## config.mk

```make
export PLATFORM = ihp-sg13g2
export DESIGN_NAME = seg7_scan
export DESIGN_NICKNAME = d
export VERILOG_FILES = /design/src/rtl/seg7_scan.sv
export SDC_FILE = /design/constraint.sdc
export NUM_CORES = 1
export LEC_CHECK = 0
export BUFFER_PORTS_ARGS = -buffer_cell sg13g2_buf_2
export CAP_MARGIN = 20
export CORE_ASPECT_RATIO = 0.8
export CORE_UTILIZATION = 52
export CTS_CLUSTER_DIAMETER = 80
export DETAILED_ROUTE_END_ITERATION = 8
export PLACE_DENSITY = 0.78
export SYNTH_ARGS = -nofsm -noshare
export SYNTH_HDL_FRONTEND = slang
export SYNTH_SLANG_ARGS = --single-unit
```

## constraint.sdc

```tcl
create_clock -name sysclk -period 1.6 [get_ports sysclk]
set_input_delay 0 -clock sysclk [delete_from_list [all_inputs] [get_ports sysclk]]
set_output_delay 0 -clock sysclk [all_outputs]
set_load 0.01 [all_outputs]
```

## src/rtl/seg7_scan.sv

```systemverilog
// Four-digit multiplexed common-anode seven-segment driver with per-frame input snapshot.
// Optional leading-zero blanking is enabled by defining SEG7_LZ_BLANK_EN.
module seg7_scan #(
    parameter int unsigned SCAN_DIV = 12500
) (
    input  logic       sysclk,
    input  logic       rst,
    input  logic [3:0] freq0,
    input  logic [3:0] freq1,
    input  logic [3:0] freq2,
    input  logic [3:0] freq3,
    input  logic       rangedisp,
    output logic [3:0] an,
    output logic [6:0] seg,
    output logic       dp
);
    localparam logic [15:0] LAST = 16'(SCAN_DIV - 1);

    logic [15:0]      pcnt_q, pcnt_d;
    logic [1:0]       idx_q, idx_d;
    logic [3:0][3:0]  snap_q, snap_d;
    logic             srange_q, srange_d;
    logic [3:0]       an_q, an_d;
    logic [6:0]       seg_q, seg_d;
    logic             dp_q, dp_d;
    logic             tick, blank;

    function automatic logic [6:0] dec(input logic [3:0] v);
        case (v)
            4'd0:    dec = 7'b1000000;
            4'd1:    dec = 7'b1111001;
            4'd2:    dec = 7'b0100100;
            4'd3:    dec = 7'b0110000;
            4'd4:    dec = 7'b0011001;
            4'd5:    dec = 7'b0010010;
            4'd6:    dec = 7'b0000010;
            4'd7:    dec = 7'b1111000;
            4'd8:    dec = 7'b0000000;
            4'd9:    dec = 7'b0010000;
            default: dec = 7'b0111111;
        endcase
    endfunction

    always_comb begin
        tick     = (pcnt_q == LAST);
        pcnt_d   = tick ? 16'd0 : pcnt_q + 16'd1;
        idx_d    = tick ? idx_q + 2'd1 : idx_q;
        snap_d   = snap_q;
        srange_d = srange_q;
        // Frame start: the slot about to be shown must already see the new snapshot.
        if (tick && idx_q == 2'd3) begin
            snap_d   = {freq3, freq2, freq1, freq0};
            srange_d = rangedisp;
        end
`ifdef SEG7_LZ_BLANK_EN
        case (idx_d)
            2'd3:    blank = (snap_d[3] == 4'd0);
            2'd2:    blank = (snap_d[3] == 4'd0) && (snap_d[2] == 4'd0) && !srange_d;
            2'd1:    blank = (snap_d[3] == 4'd0) && (snap_d[2] == 4'd0) &&
                             (snap_d[1] == 4'd0) && !srange_d;
            default: blank = 1'b0;
        endcase
`else
        blank = 1'b0;
`endif
        an_d  = ~(4'b0001 << idx_d);
        seg_d = blank ? 7'b1111111 : dec(snap_d[idx_d]);
        dp_d  = !(idx_d == 2'd2 && srange_d);
    end

    always_ff @(posedge sysclk or posedge rst) begin
        if (rst) begin
            pcnt_q   <= 16'd0;
            idx_q    <= 2'd3;
            snap_q   <= '0;
            srange_q <= 1'b0;
            an_q     <= 4'b1111;
            seg_q    <= 7'b1111111;
            dp_q     <= 1'b1;
        end else begin
            pcnt_q   <= pcnt_d;
            idx_q    <= idx_d;
            snap_q   <= snap_d;
            srange_q <= srange_d;
            if (tick) begin
                an_q  <= an_d;
                seg_q <= seg_d;
                dp_q  <= dp_d;
            end
        end
    end

    assign an  = an_q;
    assign seg = seg_q;
    assign dp  = dp_q;
endmodule

```

==> impl_metrics.ini, run 1 <==
[sta]
finalSetupViolCount = 5
maxSlewViolCount = 0
worst_pin_slew_ns = 0.2273
worst_slack_ns = -0.02664
skew_ns = 0.007080
fin_crit_sh_pct = 101.7
drv_fanout = 0
maxSlewHeadroom_pct = 90.93
fin_crit_ns = 1.627
fmax_mhz = 614.8
hold_violations = 0
rsz0062_at_grt = yes

[logic_synthesis]
syn_inst = 239
syn_area_per_cell_sq_um = 18.55
yosysWarnings = 1
seq_area_frac_synth_pct = 51.94
synth_largest_area_cell = dfrbpq_1
syn_area_sq_um = 4433
synth_nets = 258
synth-seq-cells = 47
ys_types = 30
synth.top_cell.area_share_pct = 51.94
synthTopCellsByArea = dfrbpq_1 (52%), mux2_1 (11%), xnor2_1 (3.9%)

[drt]
drtIter0Drc = 137
first_pass_iters = 5
avgRoutedWirePerCell_microns = 23.29
via_per_inst = 6.012
drt-total-wl_mm = 7.988
vias = 2062
drc_errors = 0
ant_nets = 0

[floorplan]
rows = 21
core-area_sq_um = 8154
tap_cells = 0
die_y_microns = 117.6
initial_core_util_pct = 54.36
die_area_sq_um = 16250
die_x_microns = 138.2
boundaryPins = 31

[place]
place_inst = 296
gp_congestion = 0.4799
place_area_sq_um = 4922
port_buffers = 30
dp_hpwl_mm = 5.658

[clock_network]
cts_tree = done
cts_buffers = 9
path_clk_slew_ns = 0.05
cts_max_level = 3
clk_latency_ns = 0.23
cts-root-buf = buf_4
clock_path_buffers = 2
clock-sinks = 47

[min_path]
min_path_type = in -> async

[power]
p_per_area_nw_per_um2 = 370.7
leakagePower_nw = 200.0
ir_drop_uv = 3512

[critical_path]
cp.required_ns = 1.71
arrival_ns = 1.74
critPathTopFamily = simple AND/OR/NAND/NOR gates
endpoint_kind = flop
crit_path_start_kind = flop
reg2reg_from = pcnt_q[11]$_DFF_PP0_
cp_num_buf_inv = 3
critPathMaxStageDelay_ns = 0.28
critPathSlowestCell = or4_1
crit_top_cell = o21ai_1
crit_chain = or2_1, or4_1, buf_1, o21ai_1, nand4_1, buf_4, buf_8, a21o_1, o21ai_1, o21ai_1
cp_max_fo = 8
critical_path_class = reg -> reg
crit_path_start = pcnt_q[11]$_DFF_PP0_

[global_routing]
metal2_usage_pct = 16.35
grt_remaining_overflow = 0
grt_util_metal3_pct = 11.61
grt_max_degree = 9
use_metal4_pct = 0
track_usage_pct = 6.843
grt_pass1_vias = 2125
grt_pass1_wl_mm = 12.61
grt.busiest_layer = Metal2
antenna_found_initial = 0

[job]
max-cap-violations = 0

[final_layout]
fin_nets = 363
fillers = 361
finalNonFillerCells = 343
regArea_sq_um = 2304
syn_to_final_growth_pct = 26.40
drive_above_1_share_pct = 19.24
multi_input_area_sq_um = 1943
design_area_sq_um = 5603
num_antenna_cells = 0
finish.utilization_pct = 68.71

[outcome]
status = finished, violations left
violations = negative setup slack
stage by stage:
| stage | TNS [ns] | power [mW] | hold WS, ns | setup slack, ns |
|---|---|---|---|---|
| after floorplan | 0 | 1.593 | 0.1291 | 0.01634 |
| after global placement | 0 | 1.617 | 0.1881 | 0.004284 |
| after detailed placement | -0.1793 | 1.618 | 0.1906 | -0.03857 |
| after CTS | -0.00002276 | 2.084 | -0.03053 | -0.00002276 |
| after global routing | -0.9066 | 2.132 | 0.08023 | -0.1675 |
| final | -0.09826 | 2.077 | 0.09299 | -0.02664 |
final timing paths:
check                                        to  slack, ns  cells past startpoint
max                          seg[1]$_DFFE_PP1P_      -0.03                     10
min                        pcnt_q[15]$_DFF_PP0_       0.09                      2
max reg2reg                  seg[1]$_DFFE_PP1P_      -0.03                     10
min reg2reg                  seg[1]$_DFFE_PP1P_       0.29                      2
max in group asynchronous   snap_q[8]$_DFF_PP0_       1.00                      4
min in group sysclk          seg[1]$_DFFE_PP1P_       0.29                      2
area by class of cell:
class	count	area share [%]
flip-flops and latches	47	41.13
multi-input cells	162	34.68
repair buffers	107	20.08
clock buffers	9	2.332
inverters	17	1.684
clock inverters	1	0.09715
synth_stat cells:
cell	instances
a21o_1	2
a21oi_1	9
a221oi_1	1
a22oi_1	1
and2_1	1
and3_1	3
and4_1	2
buf_1	10
buf_2	1
buf_8	2
dfrbpq_1	47
inv_1	16
inv_2	1
mux2_1	28
nand2_1	19
nand2b_1	7
nand3_1	8
nand3b_1	2
nand4_1	6
nor2_1	13
nor2b_1	4
nor3_1	2
nor3_2	1
nor4_1	6
nor4_2	3
o21ai_1	18
or2_1	2
or4_1	7
xnor2_1	12
xor2_1	5
state kept, by name, summed over array words and instances, names as in the netlist:
signal    flops
an            4
dp            1
idx_q         2
pcnt_q       16
seg           7
snap_q       16
srange_q      1
cells by family (layout without fill, tap and decap cells):
| group | Yosys count | count (layout) | synth area share [%] |
|---|---|---|---|
| AND/OR/NAND/NOR | 86 | 86 | 19.32 |
| multiplexers | 28 | 28 | 11.46 |
| AO/OA/AOI/OAI | 31 | 31 | 6.671 |
| XOR/XNOR | 17 | 17 | 5.567 |
| flip-flops | 47 | 47 | 51.94 |
| buffers and inverters | 30 | 134 | 5.035 |
cells in the final DEF (no fill, tap or decap), types with 11 or more instances in the layout:
cell type      instances
dlygate4sd3_1         17
buf_2                 36
o21ai_1               18
nor2_1                12
buf_4                 11
mux2_1                28
buf_1                 45
nand2_1               18
inv_1                 17
xnor2_1               12
dfrbpq_1              46
power breakdown:
part           switching [mW]  total, mW  internal [mW]
Sequential           0.000533       1.56           1.56
Combinational          0.0277     0.0682         0.0405
Clock                   0.244      0.453          0.209
Total                   0.272       2.08           1.80
metal layers:
metal | share of wire (%) | wire [microns] | up-vias
Metal4 | 2.6 | 207 | 3
Metal5 | 0.34 | 27 | -
Metal3 | 46 | 3681 | 40
Metal2 | 51 | 4072 | 939
Metal1 | - | - | 1080
worst register-to-register path, stage delays in order, from the launching register on:
cell      delay, ns
dfrbpq_1       0.21
or2_1          0.15
or4_1          0.28
buf_1          0.12
o21ai_1        0.14
nand4_1        0.16
buf_4          0.13
buf_8          0.08
a21o_1         0.13
o21ai_1        0.05
o21ai_1        0.06
repair_timing:
item / in CTS / in global routing
setup endpoints to repair: 7 / 26
hold endpoints to repair: 17 / 1
resized for setup: 3 / 11
pin swaps: 7 / 8
setup buffers: 4 / 16
hold buffers: 16 / 1
Note: power is estimated with default switching activity, not from simulation.
==> run 2: changes to the inputs <==
Settings changed: CTS_BUF_LIST from default to sg13g2_buf_16, TNS_END_PERCENT from default to 10.
==> run 2 against run 1 <==
The run still ends with negative setup slack unresolved. Fmax grew 0.96%. Critical path depth is the same. Cell area shrank 3.1%. Setup slack improved by 0.016 ns. Flip-flop and latch count is the same. Core utilization down 2.1 points. Clock skew down 0.0047 ns. Die area unchanged. Clock power rose to 2.6 times the previous value. Critical path type unchanged. Largest power group unchanged.
==> impl_metrics.ini, run 2 (synthesized netlist as in run 1, its figures left out) <==
[clock_network]
path_clk_slew_ns = 0.02
cts-root-buf = buf_16
hold_buffers = 0
cts_tree = done
clock-sinks = 47
clk_latency_ns = 0.16
clock_path_buffers = 2
cts_max_level = 3
cts_buffers = 9

[power]
p_total_mw = 2.767
leakagePower_nw = 205.8
p_per_area_nw_per_um2 = 509.5
ir_drop_uv = 8591

[drt]
avgRoutedWirePerCell_microns = 23.65
drt-total-wl_mm = 7.472
vias = 1921
drtIter0Drc = 81
drc_errors = 0
first_pass_iters = 4
ant_nets = 0
via_per_inst = 6.079

[floorplan]
die_y_microns = 117.6
die_area_sq_um = 16250
die_x_microns = 138.2
rows = 21
boundaryPins = 31
tap_cells = 0
core-area_sq_um = 8154
initial_core_util_pct = 54.36

[min_path]
hold_depth = 2
min_path_type = in -> reg

[global_routing]
track_usage_pct = 6.787
grt_remaining_overflow = 0
grt_pass1_vias = 2067
grt_pass1_wl_mm = 12.30
grt_max_degree = 9
antenna_found_initial = 0

[sta]
worst_pin_slew_ns = 0.2518
hold_violations = 0
fin_crit_ns = 1.611
rsz0062_at_grt = yes
hold_ws_ns = 0.02728
skew_ns = 0.002346
maxSlewViolCount = 0
fmax_mhz = 620.7
fin_crit_sh_pct = 100.7
drv_fanout = 0
worst_slack_ns = -0.01110
finalSetupViolCount = 3
maxSlewHeadroom_pct = 89.96

[critical_path]
reg2reg_depth = 10
endpoint_kind = flop
critPathMaxStageDelay_ns = 0.27
crit_top_cell = o21ai_1
arrival_ns = 1.64
cp_num_cells = 10
cp_num_buf_inv = 3
cp.required_ns = 1.63
crit_path_start_kind = flop
critical_path_class = reg -> reg
crit_chain = or4_1, or4_1, buf_2, o21ai_1, nand4_1, buf_4, buf_8, a21oi_1, o21ai_1, o21ai_1
critPathTopFamily = simple AND/OR/NAND/NOR gates
critPathSlowestCell = or4_1
cp_max_fo = 8

[final_layout]
num_antenna_cells = 0
fillers = 392
syn_to_final_growth_pct = 22.51
most-common-layout-cells = dfrbpq_1 (47), buf_1 (39), buf_2 (36), mux2_1 (28)
drive_above_1_share_pct = 17.72
layout_commonest_cell = dfrbpq_1
design_area_sq_um = 5431
finish.utilization_pct = 66.60
fin_nets = 336

[place]
gp_congestion = 0.4799
place_area_sq_um = 4922
port_buffers = 30
dp_hpwl_mm = 5.658

[outcome]
status = finished, violations left
violations = negative setup slack

[job]
max-cap-violations = 0
[run 2: changes by cell type in the layout (fill, tap and decap cells not counted), moves of 2 or more]
cell,previous run,this run
buf_1,45,39
buf_8,7,3
dlygate4sd3_1,17,0
buf_16,0,9
buf_4,11,2
nor4_1,4,6
nor4_2,5,3
[run 2: what timing repair did]
item                                    in CTS  in global routing
setup buffers                                2                  8
endpoints found under the hold margin        0                  0
gates resized for setup                      0                  3
pin swaps                                    2                  9
endpoints found under the setup margin       6                 24
[run 2: worst register-to-register path, delay by kind of cell (launching register included)]
kind	cells	stage delay, ns
buf+inv	3	0.31
flops	1	0.18
compound gates	4	0.37
simple gates	3	0.63
[run 2: worst paths after layout]
kind / startpoint / end / slack (ns)
min in group asynchronous: rst / pcnt_q[15]$_DFF_PP0_ / 0.15
worst max register to register: pcnt_q[5]$_DFF_PP0_ / seg[5]$_DFFE_PP1P_ / -0.01
max in group asynchronous: rst / snap_q[15]$_DFF_PP0_ / 0.95
worst min register to register: seg[1]$_DFFE_PP1P_ / seg[1]$_DFFE_PP1P_ / 0.28
worst min-delay path: freq3[1] / snap_q[13]$_DFF_PP0_ / 0.03
worst max-delay path: pcnt_q[5]$_DFF_PP0_ / seg[5]$_DFFE_PP1P_ / -0.01
[run 2: per-stage QoR]
step	TNS [ns]	setup WS [ns]	cells
final	-0.01927	-0.01110	316
after global routing	-0.7423	-0.1050	316
after CTS	-0.001487	-0.001487	308
after detailed placement	-0.1793	-0.03857	296
after global placement	0	0.004284	296
after floorplan	0	0.01634	239
[run 2: final cells by class]
cell class / instances / area, sq um / area share (%)
Multi-Input combinational cell: 162 / 1911 / 35.18
Clock buffer: 9 / 408.2 / 7.518
Sequential cell: 47 / 2302 / 42.40
Timing Repair Buffer: 80 / 709.4 / 13.06
Clock inverter: 1 / 5.443 / 0.1002
Inverter: 17 / 94.35 / 1.737
[run 2: report_power, final]
part	total (mW)	switching, mW	internal, mW
clock	1.16	0.342	0.818
sequential	1.57	0.000536	1.56
combinational	0.0416	0.0232	0.0183
[run 2: metal layers]
layer,GRT usage [%],vias up,routed length [microns]
Metal1,-,1028,-
Metal3,11.66,36,3571
Metal2,16.03,855,3742
Metal4,0,2,153
Metal5,0,-,4
